## src/rtl/rtc_set_ctrl_if.sv

```systemverilog
// Button, time and load/display bundle between the RTC set controller and its
// surroundings. The counter-chain side drives master, the controller is slave.
interface rtc_set_ctrl_if;
   logic        btn_mode;
   logic        btn_inc;
   logic        btn_dec;
   logic [23:0] cur_time;
   logic        tick;
   logic        load;
   logic [23:0] ld_time;
   logic [1:0]  mode;
   logic [5:0]  blank;

   modport master (
      output btn_mode,
      output btn_inc,
      output btn_dec,
      output cur_time,
      input  tick,
      input  load,
      input  ld_time,
      input  mode,
      input  blank
   );

   modport slave (
      input  btn_mode,
      input  btn_inc,
      input  btn_dec,
      input  cur_time,
      output tick,
      output load,
      output ld_time,
      output mode,
      output blank
   );
endinterface

```

## src/rtl/rtc_set_ctrl.sv

```systemverilog
// RTC sequencing/setting controller: 1 Hz tick, mode/inc/dec edit FSM, counter load strobe.
// Define RTC_SET_BLINK_EN to build the edited-field blink mask on blank.
module rtc_set_ctrl #(
   parameter int unsigned TICK_DIV = 50000000
) (
   input  logic          i_clk,
   input  logic          i_rst,
   rtc_set_ctrl_if.slave io_rtc
);
   localparam int unsigned    CW         = (TICK_DIV > 1) ? $clog2(TICK_DIV) : 1;
   localparam logic [CW-1:0]  PRESC_LAST = CW'(TICK_DIV - 1);

   typedef enum logic [1:0] {
      StRun    = 2'd0,
      StSetHr  = 2'd1,
      StSetMin = 2'd2,
      StSetSec = 2'd3
   } state_t;

   state_t        r_state;
   logic [2:0]    r_btn_q;
   logic [7:0]    r_hr;
   logic [7:0]    r_min;
   logic [7:0]    r_sec;
   logic [CW-1:0] r_presc;
   logic          r_tick;
   logic          r_load;

   logic          w_mode_edge;
   logic          w_inc_edge;
   logic          w_dec_edge;
   logic          w_one_edit;
   logic          w_load_nxt;
   logic [CW-1:0] w_presc_nxt;
   state_t        w_state_nxt;

   function automatic logic [7:0] bcd_inc(input logic [7:0] v, input logic [7:0] max);
      if (v == max) begin
         return 8'h00;
      end else if (v[3:0] == 4'd9) begin
         return {v[7:4] + 4'd1, 4'd0};
      end else begin
         return {v[7:4], v[3:0] + 4'd1};
      end
   endfunction

   function automatic logic [7:0] bcd_dec(input logic [7:0] v, input logic [7:0] max);
      if (v == 8'h00) begin
         return max;
      end else if (v[3:0] == 4'd0) begin
         return {v[7:4] - 4'd1, 4'd9};
      end else begin
         return {v[7:4], v[3:0] - 4'd1};
      end
   endfunction

   // Packed BCD compares numerically once the low digit is known to be valid.
   function automatic logic [7:0] san_hr(input logic [7:0] v);
      if ((v[3:0] > 4'd9) || (v > 8'h23)) begin
         return 8'h00;
      end
      return v;
   endfunction

   function automatic logic [7:0] san_ms(input logic [7:0] v);
      if ((v[7:4] > 4'd5) || (v[3:0] > 4'd9)) begin
         return 8'h00;
      end
      return v;
   endfunction

   assign w_mode_edge = io_rtc.btn_mode & ~r_btn_q[2];
   assign w_inc_edge  = io_rtc.btn_inc  & ~r_btn_q[1];
   assign w_dec_edge  = io_rtc.btn_dec  & ~r_btn_q[0];

   // Mode edge takes priority; simultaneous inc+dec cancel out.
   assign w_one_edit  = (w_inc_edge ^ w_dec_edge) & ~w_mode_edge & (r_state != StRun);
   assign w_load_nxt  = w_mode_edge ? (r_state == StSetSec) : w_one_edit;
   assign w_state_nxt = w_mode_edge ? state_t'(r_state + 2'd1) : r_state;

   assign w_presc_nxt = (w_load_nxt || (r_presc == PRESC_LAST)) ? '0 : r_presc + 1'b1;

   always_ff @(posedge i_clk) begin
      if (!i_rst) begin
         r_state <= StRun;
         r_btn_q <= {io_rtc.btn_mode, io_rtc.btn_inc, io_rtc.btn_dec};
         r_hr    <= 8'h00;
         r_min   <= 8'h00;
         r_sec   <= 8'h00;
         r_presc <= '0;
         r_tick  <= 1'b0;
         r_load  <= 1'b0;
      end else begin
         r_btn_q <= {io_rtc.btn_mode, io_rtc.btn_inc, io_rtc.btn_dec};
         r_state <= w_state_nxt;
         r_presc <= w_presc_nxt;
         r_load  <= w_load_nxt;
         r_tick  <= (r_state == StRun) && !w_mode_edge && (r_presc == PRESC_LAST);
         if (w_mode_edge && (r_state == StRun)) begin
            r_hr  <= san_hr(io_rtc.cur_time[23:16]);
            r_min <= san_ms(io_rtc.cur_time[15:8]);
            r_sec <= san_ms(io_rtc.cur_time[7:0]);
         end else if (w_one_edit) begin
            unique case (r_state)
               StSetHr:  r_hr  <= w_inc_edge ? bcd_inc(r_hr, 8'h23)  : bcd_dec(r_hr, 8'h23);
               StSetMin: r_min <= w_inc_edge ? bcd_inc(r_min, 8'h59) : bcd_dec(r_min, 8'h59);
               StSetSec: r_sec <= 8'h00;
               default:  ;
            endcase
         end
      end
   end

`ifdef RTC_SET_BLINK_EN
   localparam logic [CW-1:0] PRESC_HALF = CW'(TICK_DIV / 2);

   logic       w_phase_nxt;
   logic [5:0] r_blank;

   // Built from next-cycle state/prescaler so the registered mask lines up with them.
   assign w_phase_nxt = (w_presc_nxt >= PRESC_HALF);

   always_ff @(posedge i_clk) begin
      if (!i_rst) begin
         r_blank <= 6'b000000;
      end else begin
         case (w_state_nxt)
            StSetHr:  r_blank <= {{2{w_phase_nxt}}, 4'b0000};
            StSetMin: r_blank <= {2'b00, {2{w_phase_nxt}}, 2'b00};
            StSetSec: r_blank <= {4'b0000, {2{w_phase_nxt}}};
            default:  r_blank <= 6'b000000;
         endcase
      end
   end

   assign io_rtc.blank = r_blank;
`else
   assign io_rtc.blank = 6'b000000;
`endif

   assign io_rtc.tick    = r_tick;
   assign io_rtc.load    = r_load;
   assign io_rtc.ld_time = {r_hr, r_min, r_sec};
   assign io_rtc.mode    = r_state;
endmodule
```

## src/flat_wrapper.sv

```systemverilog
// flat-port wrapper written by rule: the top's interface ports become plain ports
module rtc_set_ctrl_flat 
#(
   parameter int unsigned TICK_DIV = 50000000
)
  (i_clk, i_rst, io_rtc_btn_mode, io_rtc_btn_inc, io_rtc_btn_dec, io_rtc_cur_time, io_rtc_tick, io_rtc_load, io_rtc_ld_time, io_rtc_mode, io_rtc_blank);
  rtc_set_ctrl_if io_rtc_i ();
  input  logic i_clk;
  input  logic i_rst;
  input wire logic [$bits(io_rtc_i.btn_mode)-1:0] io_rtc_btn_mode;
  input wire logic [$bits(io_rtc_i.btn_inc)-1:0] io_rtc_btn_inc;
  input wire logic [$bits(io_rtc_i.btn_dec)-1:0] io_rtc_btn_dec;
  input wire logic [$bits(io_rtc_i.cur_time)-1:0] io_rtc_cur_time;
  output wire logic [$bits(io_rtc_i.tick)-1:0] io_rtc_tick;
  output wire logic [$bits(io_rtc_i.load)-1:0] io_rtc_load;
  output wire logic [$bits(io_rtc_i.ld_time)-1:0] io_rtc_ld_time;
  output wire logic [$bits(io_rtc_i.mode)-1:0] io_rtc_mode;
  output wire logic [$bits(io_rtc_i.blank)-1:0] io_rtc_blank;
  assign io_rtc_i.btn_mode = io_rtc_btn_mode;
  assign io_rtc_i.btn_inc = io_rtc_btn_inc;
  assign io_rtc_i.btn_dec = io_rtc_btn_dec;
  assign io_rtc_i.cur_time = io_rtc_cur_time;
  assign io_rtc_tick = io_rtc_i.tick;
  assign io_rtc_load = io_rtc_i.load;
  assign io_rtc_ld_time = io_rtc_i.ld_time;
  assign io_rtc_mode = io_rtc_i.mode;
  assign io_rtc_blank = io_rtc_i.blank;
  rtc_set_ctrl #(.TICK_DIV(TICK_DIV)) u_core (.i_clk(i_clk), .i_rst(i_rst), .io_rtc(io_rtc_i));
endmodule
```

## config.mk

```make
export PLATFORM = asap7
export DESIGN_NAME = rtc_set_ctrl_flat
export DESIGN_NICKNAME = d
export VERILOG_FILES = /design/src/rtl/rtc_set_ctrl_if.sv /design/src/rtl/rtc_set_ctrl.sv /design/src/flat_wrapper.sv
export SDC_FILE = /design/constraint.sdc
export NUM_CORES = 1
export LEC_CHECK = 0
export ABC_AREA = 1
export ABC_CLOCK_PERIOD_IN_PS = 680
export BUFFER_PORTS_ARGS = -buffer_cell BUFx4_ASAP7_75t_R
export CORE_AREA = 1 1 10.7 10.9
export CORNER = WC
export CTS_BUF_LIST = BUFx16f_ASAP7_75t_R
export DETAILED_ROUTE_END_ITERATION = 10
export DIE_AREA = 0 0 11.7 11.9
export GPL_TIMING_DRIVEN = 0
export PLACE_DENSITY_LB_ADDON = 0.1
export SKIP_LAST_GASP = 1
export SYNTH_ARGS = -nofsm -noshare
export SYNTH_HDL_FRONTEND = slang
export SYNTH_SLANG_ARGS = --single-unit
```

## constraint.sdc

```tcl
# times in ps, capacitances in fF
create_clock -name i_clk -period 680 [get_ports i_clk]
set_clock_uncertainty 10 [all_clocks]
set_input_delay 136 -clock i_clk [delete_from_list [all_inputs] [get_ports i_clk]]
set_output_delay 136 -clock i_clk [all_outputs]
set_load 2 [all_outputs]
```

## asap7_excerpts/config.mk

```make
# Some lines of asap7/config.mk
# The design's config.mk overrides what is set with ?=.
export DONT_USE_CELLS          = *x1p*_ASAP7* *xp*_ASAP7*
export DONT_USE_CELLS          += SDF* ICG*
export MIN_ROUTING_LAYER       ?= M2
export MIN_CLK_ROUTING_LAYER   ?= M4
export MAX_ROUTING_LAYER       ?= M7
```

## asap7_excerpts/tech.lef

```lef
# Some lines of asap7/lef/asap7_tech_1x_201209.lef
LAYER M1
  TYPE ROUTING ;
  DIRECTION VERTICAL ;
  PITCH 0.036 ;
  WIDTH 0.018 ;
END M1
LAYER M2
  TYPE ROUTING ;
  DIRECTION HORIZONTAL ;
  WIDTH 0.018 ;
  PITCH 0.045 0.036 ;
END M2
LAYER M3
  TYPE ROUTING ;
  DIRECTION VERTICAL ;
  PITCH 0.036 ;
  WIDTH 0.018 ;
END M3
LAYER M4
  TYPE ROUTING ;
  DIRECTION HORIZONTAL ;
  PITCH 0.048 ;
  WIDTH 0.024 ;
END M4
LAYER M5
  TYPE ROUTING ;
  DIRECTION VERTICAL ;
  PITCH 0.048 ;
  WIDTH 0.024 ;
END M5
LAYER M6
  TYPE ROUTING ;
  DIRECTION HORIZONTAL ;
  PITCH 0.064 ;
  WIDTH 0.032 ;
END M6
LAYER M7
  TYPE ROUTING ;
  DIRECTION VERTICAL ;
  PITCH 0.064 ;
  WIDTH 0.032 ;
  TYPE ROUTING ;
  DIRECTION VERTICAL ;
END M7
# Some lines of asap7/lef/asap7sc7p5t_28_R_1x_220121a.lef
SITE asap7sc7p5t
  CLASS CORE ;
  SIZE 0.054 BY 0.270 ;
END asap7sc7p5t
```

## asap7_excerpts/setRC.tcl

```tcl
# Some lines of asap7/setRC.tcl
# kohm/um and fF/um, for estimates until the routed wires are extracted.
set_layer_rc -layer M2 -resistance 4.62311E-02 -capacitance 1.84542E-01
set_layer_rc -layer M3 -resistance 3.63251E-02 -capacitance 1.53955E-01
set_layer_rc -layer M4 -resistance 2.03083E-02 -capacitance 1.89434E-01
set_layer_rc -layer M5 -resistance 1.93005E-02 -capacitance 1.71593E-01
set_layer_rc -layer M6 -resistance 1.18619E-02 -capacitance 1.76146E-01
set_layer_rc -layer M7 -resistance 1.25311E-02 -capacitance 1.47030E-01
set_wire_rc -signal -resistance 3.23151E-02 -capacitance 1.73323E-01
set_wire_rc -clock -resistance 5.13971E-02 -capacitance 1.44549E-01
```

## asap7_excerpts/cells.lib

```liberty
/* Parts of the Liberty data used for synthesis and timing (excerpt, values as in the source). It
   holds, for a selection of cell families, the type with the most total area after synthesis of the
   first run. It also covers part of the worst setup path after layout of the first run. Some of
   that path's arcs have their delay table, in full. All files have the units and conditions of the
   first. Other cells, attributes and tables are omitted. */
/* asap7/lib/NLDM/asap7sc7p5t_AO_RVT_SS_nldm_211120.lib.gz */
library (asap7sc7p5t_AO_RVT_SS_nldm_211120) {
  delay_model : table_lookup;
  capacitive_load_unit (1,ff);
  leakage_power_unit : "1pW";
  time_unit : "1ps";
  voltage_unit : "1V";
  nom_temperature : 100;
  nom_voltage : 0.63;
  operating_conditions (PVT_0P63V_100C) {
    process : 1;
    temperature : 100;
    voltage : 0.63;
  }
  cell (AOI21x1_ASAP7_75t_R) {
    area : 0.11664;
    leakage_power () {
      value : 1808.77;
    }
    pin (Y) {
      direction : output;
      function : "(!A1 * !B) + (!A2 * !B)";
      max_capacitance : 23.04;
    }
    pin (A1) {
      direction : input;
      capacitance : 1.02945;
      rise_capacitance : 1.02081;
      fall_capacitance : 1.02945;
    }
    pin (A2) {
      direction : input;
      capacitance : 0.885352;
      rise_capacitance : 0.885352;
      fall_capacitance : 0.883103;
    }
    pin (B) {
      direction : input;
      capacitance : 1.06635;
      rise_capacitance : 1.06635;
      fall_capacitance : 1.06424;
    }
  }
}
/* asap7/lib/NLDM/asap7sc7p5t_INVBUF_RVT_SS_nldm_220122.lib.gz */
library (asap7sc7p5t_INVBUF_RVT_SS_nldm_211120) {
  lu_table_template (delay_template_7x7_x1) {
    variable_1 : input_net_transition;
    variable_2 : total_output_net_capacitance;
  }
  cell (BUFx4_ASAP7_75t_R) {
    area : 0.10206;
    pin (Y) {
      direction : output;
      function : "A";
      max_capacitance : 184.32;
      timing () {
        related_pin : "A";
        timing_sense : positive_unate;
        timing_type : combinational;
        cell_fall (delay_template_7x7_x1) {
          index_1 ("5, 10, 20, 40, 80, 160, 320");
          index_2 ("2.88, 5.76, 11.52, 23.04, 46.08, 92.16, 184.32");
          values ( \
            "39.754, 45.3062, 54.242, 69.6961, 98.4042, 154.572, 266.457", \
            "41.3493, 46.899, 55.8737, 71.2988, 99.9874, 156.179, 268.107", \
            "44.8485, 50.4083, 59.4001, 74.8202, 103.532, 159.745, 271.653", \
            "52.3152, 57.8161, 66.8055, 82.2616, 110.973, 167.198, 279.097", \
            "66.2139, 71.813, 80.8017, 96.1431, 124.639, 180.904, 293.059", \
            "86.3026, 92.5362, 102.195, 118.1, 146.905, 202.523, 314.259", \
            "112.779, 119.771, 130.383, 147.168, 176.588, 232.386, 343.491" \
          );
        }
      }
    }
    pin (A) {
      direction : input;
      capacitance : 0.511385;
      rise_capacitance : 0.511385;
      fall_capacitance : 0.510635;
    }
  }
  cell (INVx3_ASAP7_75t_R) {
    area : 0.0729;
    pin (Y) {
      direction : output;
      function : "!A";
      max_capacitance : 92.16;
      timing () {
        related_pin : "A";
        timing_sense : negative_unate;
        timing_type : combinational;
        cell_fall (delay_template_7x7_x1) {
          index_1 ("5, 10, 20, 40, 80, 160, 320");
          index_2 ("1.44, 2.88, 5.76, 11.52, 23.04, 46.08, 92.16");
          values ( \
            "6.6227, 9.01092, 13.7301, 23.0647, 41.7038, 78.8235, 153.192", \
            "8.48408, 10.7849, 15.5199, 24.868, 43.4394, 80.6075, 154.987", \
            "11.2209, 14.3869, 19.3142, 28.6378, 47.1749, 84.3335, 158.761", \
            "14.9617, 19.5175, 26.2252, 36.3408, 54.9979, 92.0915, 166.119", \
            "19.9924, 26.2912, 36.0137, 49.9321, 70.5074, 107.595, 181.751", \
            "26.8484, 35.6306, 49.2485, 68.9588, 97.2567, 138.824, 212.603", \
            "35.8842, 48.1267, 66.9776, 94.812, 134.175, 191.672, 275.878" \
          );
        }
      }
    }
    pin (A) {
      direction : input;
      capacitance : 1.64217;
      rise_capacitance : 1.64217;
      fall_capacitance : 1.6398;
    }
  }
}
/* asap7/lib/NLDM/asap7sc7p5t_SEQ_RVT_SS_nldm_220123.lib */
library (asap7sc7p5t_SEQ_RVT_SS_nldm_220123) {
  cell (DFFHQNx1_ASAP7_75t_R) {
    area : 0.2916;
    leakage_power () {
      value : 3148.24;
    }
    pin (QN) {
      direction : output;
      function : "IQN";
      max_capacitance : 46.08;
    }
    pin (CLK) {
      direction : input;
      capacitance : 0.446638;
      rise_capacitance : 0.446567;
      fall_capacitance : 0.446638;
    }
    pin (D) {
      direction : input;
      capacitance : 0.524726;
      rise_capacitance : 0.524726;
      fall_capacitance : 0.518657;
    }
    ff (IQN,IQNN) {
      clocked_on : "CLK";
      next_state : "!D";
    }
  }
}
/* asap7/lib/NLDM/asap7sc7p5t_SIMPLE_RVT_SS_nldm_211120.lib.gz */
library (asap7sc7p5t_SIMPLE_RVT_SS_nldm_211120) {
  cell (NAND2x1_ASAP7_75t_R) {
    area : 0.08748;
    leakage_power () {
      value : 1019.9;
    }
    pin (Y) {
      direction : output;
      function : "(!A) + (!B)";
      max_capacitance : 46.08;
    }
    pin (A) {
      direction : input;
      capacitance : 0.924899;
      rise_capacitance : 0.924899;
      fall_capacitance : 0.89242;
    }
    pin (B) {
      direction : input;
      capacitance : 0.924444;
      rise_capacitance : 0.924352;
      fall_capacitance : 0.924444;
    }
  }
  cell (NOR2x1_ASAP7_75t_R) {
    area : 0.08748;
    leakage_power () {
      value : 1352.53;
    }
    pin (Y) {
      direction : output;
      function : "(!A * !B)";
      max_capacitance : 46.08;
    }
    pin (A) {
      direction : input;
      capacitance : 0.940205;
      rise_capacitance : 0.913092;
      fall_capacitance : 0.940205;
    }
    pin (B) {
      direction : input;
      capacitance : 0.955654;
      rise_capacitance : 0.955654;
      fall_capacitance : 0.953931;
    }
  }
}
```

After elaboration in Yosys (flattened, before gate mapping)
Index checks and enable logic that the tools add are counted.
{"block": "word_totals", "regBits": 57, "in_bits": 29, "out_inout_bits": 34, "word_cells": 108}
{"block": "classes", "n_addsub": 10, "order_cmp": 6, "n_eq_ne": 10, "muxes": 35, "bitwise": 11, "n_reduce_logical": 26}
{"operator": "two-way mux 8 bit", "n": 25}
{"operator": "adder 26 x 1 -> 26 bit, second input constant", "n": 1}
{"operator": "== test 26 bit, second input constant", "n": 1}
{"operator": "adder 4 x 1 -> 4 bit, second input constant", "n": 4}
{"operator": "logical NOT 8 bit", "n": 2}
{"operator": "subtractor 4 x 1 -> 4 bit, second input constant", "n": 4}
{"operator": "greater-than comparator 4 bit, second input constant", "n": 3}
{"operator": "two-way mux 1 bit", "n": 10}
{"operator": "nonzero test 2 bit", "n": 5}
{"operator": "== test 4 bit, second input constant", "n": 2}
{"operator": "== test 8 x 6 -> 1 bit, second input constant", "n": 1}
{"operator": "== test 8 x 7 -> 1 bit, second input constant", "n": 1}
{"operator": "greater-than comparator 4 x 3 -> 1 bit, second input constant", "n": 2}
{"operator": "greater-than comparator 8 x 6 -> 1 bit, second input constant", "n": 1}
{"operator": "logical NOT 4 bit", "n": 2}
{"operator": "!= test 4 bit, second input constant", "n": 2}
{"operator": "AND reduction 4 bit", "n": 2}
{"operator": "nonzero test 4 bit", "n": 2}
{"operator": "AND reduction 2 bit", "n": 3}
{"operator": "AND 1 bit", "n": 5}
{"operator": "inverter 1 bit", "n": 5}
{"operator": "== test 2 bit, second input constant", "n": 2}
{"operator": "logical OR 1 bit", "n": 4}
{"operator": "logical AND 1 bit", "n": 3}
{"operator": "6 further kinds", "n": 6}

Depth between registers and ports, before layout
Gate-level depths: netlist of the first run.
{"block": "depth", "depth_word": 8, "mapped_depth": 10, "ltp_nobuf": 9}

Least setup slack after synthesis of the first run
OpenSTA, ideal clock, no wires.
{"block": "synth_path", "kind": "input port to flip-flop", "start": "input port io_rtc_btn_inc", "end": "register u_core.r_presc[18]", "setup_time_ps": 30.0, "t_arrival_ps": 406.1, "t_required_ps": 640.0, "setup_slack_ps": 233.9, "stages": 7, "path_buffers": 1, "path_cell_list": "NAND2x1 > XOR2x2 > AO21x1 > NOR2x1 > OAI21x1 > BUFx6f > AOI21x1"}
{"block": "synth_between", "elab_chain_cells": 7}
{"element": "start: declaration", "line_no": "flat_wrapper.sv:11", "source": "input wire logic [$bits(io_rtc_i.btn_inc)-1:0] io_rtc_btn_inc;"}
{"element": "AND 1 bit", "line_no": "rtc_set_ctrl.sv:73", "source": "assign w_inc_edge = io_rtc.btn_inc & ~r_btn_q[1];"}
{"element": "XOR 1 bit", "line_no": "rtc_set_ctrl.sv:77", "source": "assign w_one_edit = (w_inc_edge ^ w_dec_edge) & ~w_mode_edge & (r_state != StRun);"}
{"element": "AND 1 bit (2 in series)", "line_no": "rtc_set_ctrl.sv:77"}
{"element": "two-way mux 1 bit", "line_no": "rtc_set_ctrl.sv:78", "source": "assign w_load_nxt = w_mode_edge ? (r_state == StSetSec) : w_one_edit;"}
{"element": "logical OR 1 bit", "line_no": "rtc_set_ctrl.sv:81", "source": "assign w_presc_nxt = (w_load_nxt || (r_presc == PRESC_LAST)) ? '0 : r_presc + 1'b1;"}
{"element": "OR reduction 2 bit (no line)"}
{"element": "end signal: assignment", "line_no": "rtc_set_ctrl.sv:96", "source": "r_presc <= w_presc_nxt;"}
{"element": "end: declaration", "line_no": "rtc_set_ctrl.sv:25", "source": "logic [CW-1:0] r_presc;"}
Every way passes these cells.
A chain may end at the register's enable or synchronous reset.

Final worst setup path of the first run
{"block": "layout_path", "start": "input port io_rtc_btn_mode", "end": "register u_core.r_presc[24]"}
{"block": "layout_between", "elab_chain_cells": 7}
{"element": "start: declaration", "line_no": "flat_wrapper.sv:10", "source": "input wire logic [$bits(io_rtc_i.btn_mode)-1:0] io_rtc_btn_mode;"}
{"element": "AND 1 bit *", "line_no": "rtc_set_ctrl.sv:72", "source": "assign w_mode_edge = io_rtc.btn_mode & ~r_btn_q[2];"}
{"element": "inverter 1 bit", "line_no": "rtc_set_ctrl.sv:77"}
{"element": "AND 1 bit (2 in series)", "line_no": "rtc_set_ctrl.sv:77"}
{"element": "two-way mux 1 bit *", "line_no": "rtc_set_ctrl.sv:78"}
{"element": "logical OR 1 bit *", "line_no": "rtc_set_ctrl.sv:81"}
{"element": "OR reduction 2 bit (no line) *"}
Mark *: on every way between the ends. The rest lies on a longest branch, timed or not.

The excerpt's cells in the synthesized netlist of the first run
{"cell_type": "DFFHQNx1", "n": 56, "total_area_um2": 16.330}
{"cell_type": "NOR2x1", "n": 85, "total_area_um2": 7.436}
{"cell_type": "NAND2x1", "n": 60, "total_area_um2": 5.249}
{"cell_type": "AOI21x1", "n": 34, "total_area_um2": 3.966}
{"cell_type": "INVx3", "n": 1, "total_area_um2": 0.073}
{"cell_type": "other types (22)", "n": 264, "total_area_um2": 24.961}
{"cell_type": "total", "n": 500, "total_area_um2": 58.014}

Worst setup path after layout of the first run, arc by arc
Extracted parasitics: loads include the wires, and delays are computed at the effective capacitance, not at the whole load.
{"block": "layout_path_start", "kind": "input port to flip-flop", "input_arrival_ps": 136.0}
{"cell_type": "BUFx4", "arc": "A->Y", "edges": "fall->fall", "input_wire_delay_ps": 0.1, "in_slew_ps": 0.3, "load_fF": 3.58, "arc_delay_ps": 39.5, "t_out_ps": 175.6}
{"cell_type": "NAND2x2", "arc": "B->Y", "edges": "fall->rise", "input_wire_delay_ps": 0.3, "in_slew_ps": 22.3, "load_fF": 7.85, "arc_delay_ps": 38.9, "t_out_ps": 214.8}
{"cell_type": "INVx3", "arc": "A->Y", "edges": "rise->fall", "input_wire_delay_ps": 1.9, "in_slew_ps": 74.0, "load_fF": 3.35, "arc_delay_ps": 26.7, "t_out_ps": 243.4}
{"cell_type": "AND2x2", "arc": "B->Y", "edges": "fall->fall", "input_wire_delay_ps": 0.1, "in_slew_ps": 29.2, "load_fF": 0.62, "arc_delay_ps": 34.4, "t_out_ps": 277.8}
{"cell_type": "AO21x1", "arc": "B->Y", "edges": "fall->fall", "input_wire_delay_ps": 0.1, "in_slew_ps": 12.0, "load_fF": 1.61, "arc_delay_ps": 38.5, "t_out_ps": 316.4}
{"cell_type": "NOR2x1", "arc": "B->Y", "edges": "fall->rise", "input_wire_delay_ps": 0.2, "in_slew_ps": 24.1, "load_fF": 2.07, "arc_delay_ps": 26.5, "t_out_ps": 343.1}
{"cell_type": "OAI21x1", "arc": "B->Y", "edges": "rise->fall", "input_wire_delay_ps": 0.2, "in_slew_ps": 42.9, "load_fF": 8.31, "arc_delay_ps": 57.5, "t_out_ps": 400.8}
{"cell_type": "BUFx6f", "arc": "A->Y", "edges": "fall->fall", "input_wire_delay_ps": 0.5, "in_slew_ps": 89.4, "load_fF": 12.29, "arc_delay_ps": 56.9, "t_out_ps": 458.1}
{"cell_type": "AOI21x1", "arc": "B->Y", "edges": "fall->rise", "input_wire_delay_ps": 3.1, "in_slew_ps": 32.9, "load_fF": 0.66, "arc_delay_ps": 22.3, "t_out_ps": 483.5}
{"block": "layout_capture", "t_arrival_ps": 483.6, "t_required_ps": 704.5, "setup_slack_ps": 220.9}

==> results of run 1 <==
## state kept, by name (all words and copies together), names as in the netlist
| signal | flops |
|---|---|
| u_core.io_rtc.mode | 2 |
| u_core.r_min | 8 |
| u_core.r_btn_q | 3 |
| u_core.r_hr | 8 |
| u_core.r_sec | 7 |
| u_core.io_rtc.tick | 1 |
| u_core.r_presc | 26 |
| u_core.io_rtc.load | 1 |
## kinds of logic after synthesis
kind of cell    share of synthesized area [%]
xor+xnor                                 8.02
buf+inv                                  7.89
flops                                    28.1
compound gates                           19.8
other cells                            0.0754
simple gates                             36.0
## layout by cell type, fill, tap and decap left out, drive strengths merged, types with 17 or more instances in the layout
master | netlist | layout
NAND2 | 61 | 61
AOI21 | 34 | 34
AND3 | 17 | 17
BUF | 17 | 77
AO21 | 24 | 24
XOR2 | 23 | 23
DFFHQN | 56 | 56
AND2 | 37 | 37
OAI21 | 32 | 32
NOR2 | 85 | 85
INV | 71 | 73
## cells in the mapped netlist (all sizes together) (14+ instances only)
cell / number
NOR2: 85
BUF: 17
AO21: 24
AOI21: 34
NAND2: 61
AND3: 17
XOR2: 23
OAI21: 32
INV: 71
AND2: 37
DFFHQN: 56
NAND3: 14
## per-stage QoR
stage | utilization [%] | cells | setup WS [ps]
after floorplan | - | 506 | 234
after global placement | 70.1 | 632 | 160
after detailed placement | 70.1 | 632 | 160
after CTS | 72.3 | 640 | 224
after global routing | 72.3 | 640 | 210
final | 72.3 | 640 | 221
## final cells by class
type / count / share of cell area, %
Multi-Input combinational cell: 355 / 54.5
Tie cell: 7 / 0.451
Clock inverter: 2 / 0.215
Inverter: 71 / 4.68
Buffer: 17 / 2.06
Clock buffer: 6 / 2.83
Tap cell: 72 / 3.09
Sequential cell: 56 / 24.0
Timing Repair Buffer: 54 / 8.11
## worst max path at each step
| stage | slack (ps) | cells after the start | startpoint | end |
|---|---|---|---|---|
| after floorplan | 234 | 7 | io_rtc_btn_inc | u_core.r_presc[18]$_SDFF_PP0_ |
| after global placement | 160 | 9 | io_rtc_btn_mode | u_core.r_presc[22]$_SDFF_PP0_ |
| after detailed placement | 160 | 9 | io_rtc_btn_mode | u_core.r_presc[24]$_SDFF_PP0_ |
| after CTS | 224 | 9 | io_rtc_btn_mode | u_core.r_presc[25]$_SDFF_PP0_ |
| after global routing | 210 | 8 | io_rtc_btn_inc | u_core.r_presc[24]$_SDFF_PP0_ |
| final | 221 | 9 | io_rtc_btn_mode | u_core.r_presc[24]$_SDFF_PP0_ |
## routing by layer
layer	up-vias	share of wire, %	track usage [%]
M7	-	0	0
M6	0	0	0
M5	0	2.8	2.47
M4	33	8.0	2.28
M3	173	47	19.1
M2	2112	42	22.6
M1	1689	-	-
## power by group
part           switching (mW)  internal (mW)  leakage (nW)
Sequential            0.00254         0.0807           146
Clock                  0.0294         0.0485          44.6
Combinational          0.0266         0.0207           697
Total                  0.0585          0.150           887
==> results.json, run 1 <==
{
  "max_slew_margin_pct": 59.4,
  "io_buffers": 54,
  "worstMarginPinSlew_ps": 130,
  "synth_area_leaders": "DFFHQNx1 28%, NOR2x1 13%, NAND2x1 9.0%, AOI21x1 6.8%, OAI21x1 6.4%",
  "wl_per_cell_um": 1.62,
  "post_drt_via_cell_ratio": 6.26,
  "ctsHoldBuffers": 0,
  "status": "completed",
  "final-hold-violation-count": 0,
  "grt_pass1_wl_um": 1720,
  "synth_seq_cells": 56,
  "nets": 596,
  "syn-instance-count": 500,
  "core-area_um2": 94.0,
  "avgSynthCellArea_um2": 0.116,
  "cts_post_setup_buffers_inserted": 0,
  "synth_top_area_share_pct": 28.1,
  "multi_input_area_um2": 37.1,
  "ys_types": 27,
  "drv_slew": 0,
  "placed_area_um2": 65.9,
  "yosysSeqAreaShare_pct": 28.1,
  "wl_m3_um": 491,
  "cp-end-kind": "flop",
  "critical_path_class": "input port to flop",
  "cts-resized-gates": 0,
  "power_leakage_nw": 887,
  "rsz0062_at_grt": "no",
  "fmax_mhz": 2180,
  "remaining_drc_errors": 0,
  "track_usage_pct": 9.56,
  "clkTransAtPathRegs_ps": 19,
  "ff2ff_setup_slack_ps": 227,
  "grt_overflow_total": 0,
  "tns_ps": 0,
  "start_kind": "input port",
  "reg2reg_to": "u_core.r_presc[24]$_SDFF_PP0_",
  "power_density_nw_per_um2": 3080,
  "yosys.area.top_type": "DFFHQNx1",
  "fp-row-count": 36,
  "drive_above_1_share_pct": 27.3,
  "diodes": 0,
  "cts_tree": "built",
  "stdcell_area_um2": 68.0,
  "fin_crit_sh_pct": 67.5,
  "wl_m4_um": 83,
  "synthArstFlopShare_pct": 0,
  "arrival_ps": 484,
  "die_area_um2": 139,
  "critPathBufInv": 3,
  "area_growth_syn_to_layout_pct": 17.1,
  "place_congestion": 0.564,
  "cp_slowest_cell": "OAI21x1",
  "dr.pass1.iters": 4,
  "vias": 4007,
  "ant_nets": 0,
  "cts_max_level": 2,
  "slowest_delay_ps": 58,
  "ios": 63,
  "critPathRequiredTime_ps": 704,
  "maxCapViolCount": 0,
  "totalWireLength_um": 1040,
  "clkLatencyLatePin_ps": 58,
  "period_minus_slack_ps": 459,
  "ys.warnings.count": 1,
  "grt_pass1_vias": 3832,
  "fillers": 540,
  "ir_drop_uv": 2120,
  "die_w_um": 11.7,
  "cts_sinks": 56,
  "start_util_pct": 61.7,
  "cts_root_buf": "BUFx16f",
  "rr_worst_depth": 8,
  "cts_buffers": 5,
  "hpwlAfterDp_um": 820,
  "holdCritStartpoint": "io_rtc_btn_dec",
  "reg2reg_from": "u_core.io_rtc.mode[1]$_SDFFE_PN0P_",
  "drt_iter0_drc": 41,
  "whs_endpoint": "u_core.r_btn_q[0]$_DFF_P_",
  "setup_viol": 0,
  "register_area_um2": 16.3,
  "grt_max_degree": 18,
  "syn_area_um2": 58.0,
  "path_cells": "BUFx4, NAND2x2, INVx3, AND2x2, AO21x1, NOR2x1, OAI21x1, BUFx6f, AOI21x1",
  "ys.flop_type": "DFFHQNx1",
  "worst_path_dominant_cell_family": "buffers and inverters",
  "cts_buffer_depth": 2,
  "whs_path_depth": 1,
  "drt-m2-wl_um": 432,
  "min_path_type": "input port to flop",
  "die_y_um": 11.9,
  "power_uw": 209,
  "path_max_fanout": 10,
  "holdWs_ps": 84.8
}
Note: power is estimated with default switching activity, not from simulation.
==> run 2, diff against run 1 <==
--- a/config.mk
+++ b/config.mk
@@ -6,13 +6,13 @@
 export NUM_CORES = 1
 export LEC_CHECK = 0
 export ABC_AREA = 1
-export ABC_CLOCK_PERIOD_IN_PS = 680
+export ABC_CLOCK_PERIOD_IN_PS = 442
 export BUFFER_PORTS_ARGS = -buffer_cell BUFx4_ASAP7_75t_R
-export CORE_AREA = 1 1 10.7 10.9
+export CORE_AREA = 1 1 11.1 11.3
 export CORNER = WC
 export CTS_BUF_LIST = BUFx16f_ASAP7_75t_R
 export DETAILED_ROUTE_END_ITERATION = 10
-export DIE_AREA = 0 0 11.7 11.9
+export DIE_AREA = 0 0 12.1 12.3
 export GPL_TIMING_DRIVEN = 0
 export PLACE_DENSITY_LB_ADDON = 0.1
 export SKIP_LAST_GASP = 1
==> constraint.sdc (replaced) <==
# times in ps, capacitances in fF
create_clock -name i_clk -period 442 [get_ports i_clk]
set_clock_uncertainty 10 [all_clocks]
set_input_delay 88.4 -clock i_clk [delete_from_list [all_inputs] [get_ports i_clk]]
set_output_delay 88.4 -clock i_clk [all_outputs]
set_load 2 [all_outputs]
==> run 2 against run 1 <==
  * Routed wire length down 2.4%
  * Register-to-register slack worse by 220 ps
  * Final cell count up 1.6%
  * Clock power up 42%
  * Die area up 6.9%
  * Final area up 1.0%
  * Critical endpoint is now u_core.r_hr[4]$_SDFFE_PN0P_
  * Sequential cell count unchanged
  * Worst setup slack worse by 210 ps
==> results.json, run 2 (synthesis gave the netlist of run 1 again) <==
{
  "status": "completed",
  "place_congestion": 0.550,
  "die_area_um2": 149,
  "dr.pass1.iters": 4,
  "fp-row-count": 37,
  "die_y_um": 12.3,
  "rsz0062_at_grt": "yes",
  "worstMarginPinSlew_ps": 124,
  "nets": 604,
  "final_cell_mix": "84 x NOR2x1, 66 x INVx1, 59 x NAND2x1",
  "clkTransAtPathRegs_ps": 19,
  "p_clk_share_pct": 35.3,
  "ff2ff_setup_slack_ps": 12,
  "maxCapViolCount": 0,
  "totalWireLength_um": 1010,
  "fin_crit_sh_pct": 97.2,
  "holdWs_ps": 37.5,
  "post_drt_via_cell_ratio": 6.09,
  "hpwlAfterDp_um": 817,
  "cts_buffer_depth": 2,
  "reg_top3": "u_core.r_presc: 26 flops, u_core.r_hr: 8 flops, u_core.r_min: 8 flops",
  "ios": 63,
  "path_max_fanout": 8,
  "holdCritStartpoint": "io_rtc_btn_dec",
  "fin_cells": 650,
  "cp-end-kind": "flop",
  "dp.cells": 634,
  "rr_worst_depth": 7,
  "grt_max_degree": 19,
  "die_w_um": 12.1,
  "remaining_drc_errors": 0,
  "setup_viol": 0,
  "setup_ws_ps": 12.3,
  "io_buffers": 54,
  "drt_iter0_drc": 51,
  "p_sw_share_pct": 29.2,
  "start_util_pct": 57.8,
  "pre_cts_ws_ps": -32.0,
  "critPathRequiredTime_ps": 469,
  "core-area_um2": 100,
  "grt_pass1_vias": 3805,
  "fmax_mhz": 2330,
  "cts_max_level": 2,
  "drv_slew": 0,
  "period_minus_slack_ps": 430,
  "vias": 3960,
  "grt_pass1_wl_um": 1670,
  "cts_root_buf": "BUFx16f",
  "start_kind": "flop",
  "fin_util_pct": 68.4,
  "reg2reg_to": "u_core.r_hr[4]$_SDFFE_PN0P_",
  "power_frac_seq_pct": 40.8,
  "drive_above_1_share_pct": 29.2,
  "cts_sinks": 56,
  "final_common_cell": "NOR2x1",
  "switchingPower_uw": 91.8,
  "power_leakage_nw": 900,
  "whs_path_depth": 1,
  "area_growth_syn_to_layout_pct": 18.3,
  "diodes": 0,
  "max_slew_margin_pct": 61.3,
  "ant_nets": 0,
  "cts_buffers": 5,
  "critical_path_class": "flop to flop",
  "reg2reg_from": "u_core.r_btn_q[2]$_DFF_P_",
  "final-hold-violation-count": 0,
  "clkLatencyLatePin_ps": 58,
  "ir_drop_uv": 2260,
  "startpoint": "u_core.r_btn_q[2]$_DFF_P_",
  "grt_overflow_total": 0,
  "power_density_nw_per_um2": 4570,
  "pwr-share-comb_pct": 23.9,
  "wl_per_cell_um": 1.56,
  "top_register": "u_core.r_presc",
  "arrival_ps": 457,
  "whs_endpoint": "u_core.r_btn_q[0]$_DFF_P_",
  "min_path_type": "input port to flop",
  "p_int_uw": 221,
  "track_usage_pct": 8.49,
  "cts_tree": "built",
  "largest_register_ffs": 26
}
## run 2: power by group through the flow
stage,logic [mW],registers [mW],clock network [mW]
after floorplan,0.0570,0.131,0
after CTS,0.0738,0.128,0.112
after detailed placement,0.0733,0.132,0
final,0.0750,0.128,0.111
after global routing,0.0786,0.128,0.115
after global placement,0.0729,0.132,0
## run 2: critical path: stages, from the launching register on
cell	delay [ps]
DFFHQNx1	97
NAND2x2	51
NOR2x1	37
INVx2	48
OAI21x1	47
NAND3x1	60
NOR2x1	36
NOR2x1	20
## run 2: area by class of cell
class,instances,area (um2)
flip-flops and latches,56,16.3
inverters,71,3.19
well taps,74,2.16
tie cells,7,0.306
plain buffers,17,1.40
repair buffers,62,6.20
clock inverters,3,0.277
multi-input cells,355,37.2
clock buffers,5,1.60
fillers,564,31.7
## run 2: per-layer routing
metal / track usage [%] / routed length, um
M7: 0 / 0
M6: 0 / 0
M5: 2.35 / 27
M4: 2.15 / 77
M3: 16.4 / 465
M2: 20.4 / 441
## run 2: how the worst max path moves through the flow
stage	to	slack, ps
after floorplan	u_core.r_presc[18]$_SDFF_PP0_	23
after global placement	u_core.r_presc[23]$_SDFF_PP0_	-31
after detailed placement	u_core.r_presc[19]$_SDFF_PP0_	-32
after CTS	u_core.r_hr[2]$_SDFFE_PN0P_	-0.09
after global routing	u_core.r_hr[4]$_SDFFE_PN0P_	-6
final	u_core.r_hr[4]$_SDFFE_PN0P_	12
## run 2: stage by stage
stage	TNS, ps	power [mW]	cell area (um2)
CTS	-0.0898	0.314	68.0
global placement	-743	0.204	65.9
detailed placement	-803	0.205	65.9
floorplan	0	0.188	58.3
global route	-8.71	0.322	68.7
finish	0	0.314	68.7
## run 2: repair_timing
| item | in CTS | in global routing |
|---|---|---|
| setup buffers | 1 | 7 |
| pin swaps | 2 | 3 |
| endpoints found under the setup margin | 31 | 22 |
| gates cloned | 0 | 0 |
| resized for setup | 1 | 3 |
| hold buffers | 0 | 0 |
==> run 3, diff against run 2 <==
--- a/config.mk
+++ b/config.mk
@@ -8,11 +8,11 @@
 export ABC_AREA = 1
 export ABC_CLOCK_PERIOD_IN_PS = 442
 export BUFFER_PORTS_ARGS = -buffer_cell BUFx4_ASAP7_75t_R
-export CORE_AREA = 1 1 11.1 11.3
+export CORE_AREA = 1 1 13.2 13.4
 export CORNER = WC
 export CTS_BUF_LIST = BUFx16f_ASAP7_75t_R
 export DETAILED_ROUTE_END_ITERATION = 10
-export DIE_AREA = 0 0 12.1 12.3
+export DIE_AREA = 0 0 14.2 14.4
 export GPL_TIMING_DRIVEN = 0
 export PLACE_DENSITY_LB_ADDON = 0.1
 export SKIP_LAST_GASP = 1
==> run 3 against run 2 <==
  * Final area increased by 0.34%
  * Largest power group unchanged
  * Count of clock-buffer cells in the layout unchanged
  * Global-route usage down 1.7 points
  * Power rose by 0.16%
  * Highest routed layer unchanged
==> results.json, run 3 (synthesis gave the netlist of run 1 again) <==
{
  "fmax_mhz": 2340,
  "ir_drop_uv": 1800,
  "crit_top_cell": "AND2x2",
  "final-hold-violation-count": 0,
  "ant_nets": 0,
  "cts_root_buf": "BUFx16f",
  "period_minus_slack_ps": 427,
  "multi_input_area_um2": 37.3,
  "dp.cells": 650,
  "setup_viol": 0,
  "hpwlAfterDp_um": 875,
  "post_drt_via_cell_ratio": 5.96,
  "reg_top3": "u_core.r_presc: 26 flops, u_core.r_hr: 8 flops, u_core.r_min: 8 flops",
  "reg2reg_to": "u_core.r_sec[1]$_SDFFE_PN0P_",
  "pre_cts_ws_ps": -36.9,
  "arrival_ps": 456,
  "grtUsagem3_pct": 12.4,
  "track_usage_pct": 6.76,
  "remaining_drc_errors": 0,
  "grt_pass1_wl_um": 1780,
  "rr_worst_depth": 7,
  "die_w_um": 14.2,
  "grt_use_m4_pct": 1.78,
  "final_common_cell": "NOR2x1",
  "worstMarginPinSlew_ps": 129,
  "grt_max_degree": 19,
  "vias": 3949,
  "die_area_um2": 204,
  "m2_usage_pct": 16.9,
  "grt_overflow_total": 0,
  "cp_slowest_cell": "DFFHQNx1",
  "totalWireLength_um": 1080,
  "clkTransAtPathRegs_ps": 19,
  "drv_slew": 0,
  "final_cell_mix": "83 x NOR2x1, 66 x INVx1, 59 x NAND2x1",
  "cts_tree": "built",
  "top_register": "u_core.r_presc",
  "ctsHoldBuffers": 0,
  "core-area_um2": 148,
  "status": "completed",
  "ios": 63,
  "fin_cells": 663,
  "critical_path_class": "flop to flop",
  "power_density_nw_per_um2": 4560,
  "whs_endpoint": "u_core.r_btn_q[0]$_DFF_P_",
  "cts_sinks": 56,
  "cts_max_level": 2,
  "start_util_pct": 39.3,
  "nets": 601,
  "dr.pass1.iters": 3,
  "max_slew_margin_pct": 59.8,
  "area_growth_syn_to_layout_pct": 18.7,
  "path_max_fanout": 10,
  "gr-max-usage-layer": "M2",
  "reg2reg_from": "u_core.io_rtc.mode[1]$_SDFFE_PN0P_",
  "setup_ws_ps": 15.1,
  "cts_buffers": 5,
  "place_congestion": 0.549,
  "power_leakage_nw": 893,
  "start_kind": "flop",
  "clkLatencyLatePin_ps": 59,
  "min_path_type": "input port to flop",
  "maxCapViolCount": 0,
  "path_cells": "NAND2x2, NOR2x1, BUFx2, AND3x2, AND2x2, AO21x1, AND2x2",
  "fin_crit_sh_pct": 96.6,
  "io_buffers": 54,
  "drive_above_1_share_pct": 29.0,
  "die_y_um": 14.4,
  "startpoint": "u_core.io_rtc.mode[1]$_SDFFE_PN0P_",
  "fp-row-count": 45,
  "register_area_um2": 16.3,
  "wl_per_cell_um": 1.63,
  "grt_pass1_vias": 3849,
  "rsz0062_at_grt": "yes",
  "slowest_delay_ps": 110,
  "holdCritStartpoint": "io_rtc_btn_dec",
  "ff2ff_setup_slack_ps": 15,
  "fillers": 833,
  "cp-end-kind": "flop",
  "largest_register_ffs": 26,
  "diodes": 0,
  "drt_iter0_drc": 74,
  "whs_path_depth": 1,
  "critPathRequiredTime_ps": 472,
  "cts_buffer_depth": 2
}
## run 3: final cells by class
class                           count  area share, %
Tie cell                            7          0.444
Clock inverter                      3          0.402
Multi-Input combinational cell    355           54.1
Inverter                           71           4.66
Clock buffer                        5           2.33
Tap cell                           90           3.81
Buffer                             17           2.05
Timing Repair Buffer               59           8.53
Sequential cell                    56           23.7
## run 3: worst max path at each step
stage                                                to  slack [ps]  cells after the start
after floorplan           u_core.r_presc[18]$_SDFF_PP0_          23                      8
after global placement    u_core.r_presc[18]$_SDFF_PP0_         -38                      9
after detailed placement  u_core.r_presc[19]$_SDFF_PP0_         -37                      9
after CTS                   u_core.r_hr[2]$_SDFFE_PN0P_          -4                      7
after global routing       u_core.r_sec[1]$_SDFFE_PN0P_          -6                      7
final                      u_core.r_sec[1]$_SDFFE_PN0P_          15                      7
## run 3: per-stage QoR
| step | total power, mW | hold slack (ps) | TNS, ps | cell area, um2 | util [%] |
|---|---|---|---|---|---|
| 2_1_floorplan | 0.188 | 62.4 | 0 | 58.3 | - |
| 3_3_place_gp | 0.205 | 92.4 | -936 | 66.4 | 45.0 |
| 3_5_place_dp | 0.205 | 92.1 | -916 | 66.4 | 45.0 |
| 4_1_cts | 0.317 | 34.0 | -4.06 | 68.5 | 46.4 |
| 5_1_grt | 0.324 | 32.8 | -18.9 | 68.9 | 46.7 |
| 6_report | 0.314 | 36.2 | 0 | 68.9 | 46.7 |
## run 3: layer usage
layer | share of wire [%] | wire [um]
M5 | 2.9 | 31
M6 | 0 | 0
M2 | 45 | 493
M7 | 0 | 0
M3 | 45 | 492
M4 | 6.2 | 67
## run 3: what timing repair did
action	in CTS	in global routing
gates resized for setup	3	4
endpoints found under the setup margin	36	17
gates cloned	0	0
pin swaps	1	2
setup buffers	1	4
## run 3: power by group
| part | total (mW) | switching [mW] | internal, mW |
|---|---|---|---|
| logic | 0.0745 | 0.0414 | 0.0324 |
| registers | 0.128 | 0.00392 | 0.124 |
| clock network | 0.112 | 0.0475 | 0.0642 |
## run 3: critical path: cells and delay by family, from the launching register on
family                 cells  cell delay, ps
AO/OA/AOI/OAI              1              22
buffers and inverters      1              64
AND/OR/NAND/NOR            5             199
flip-flops                 1             110
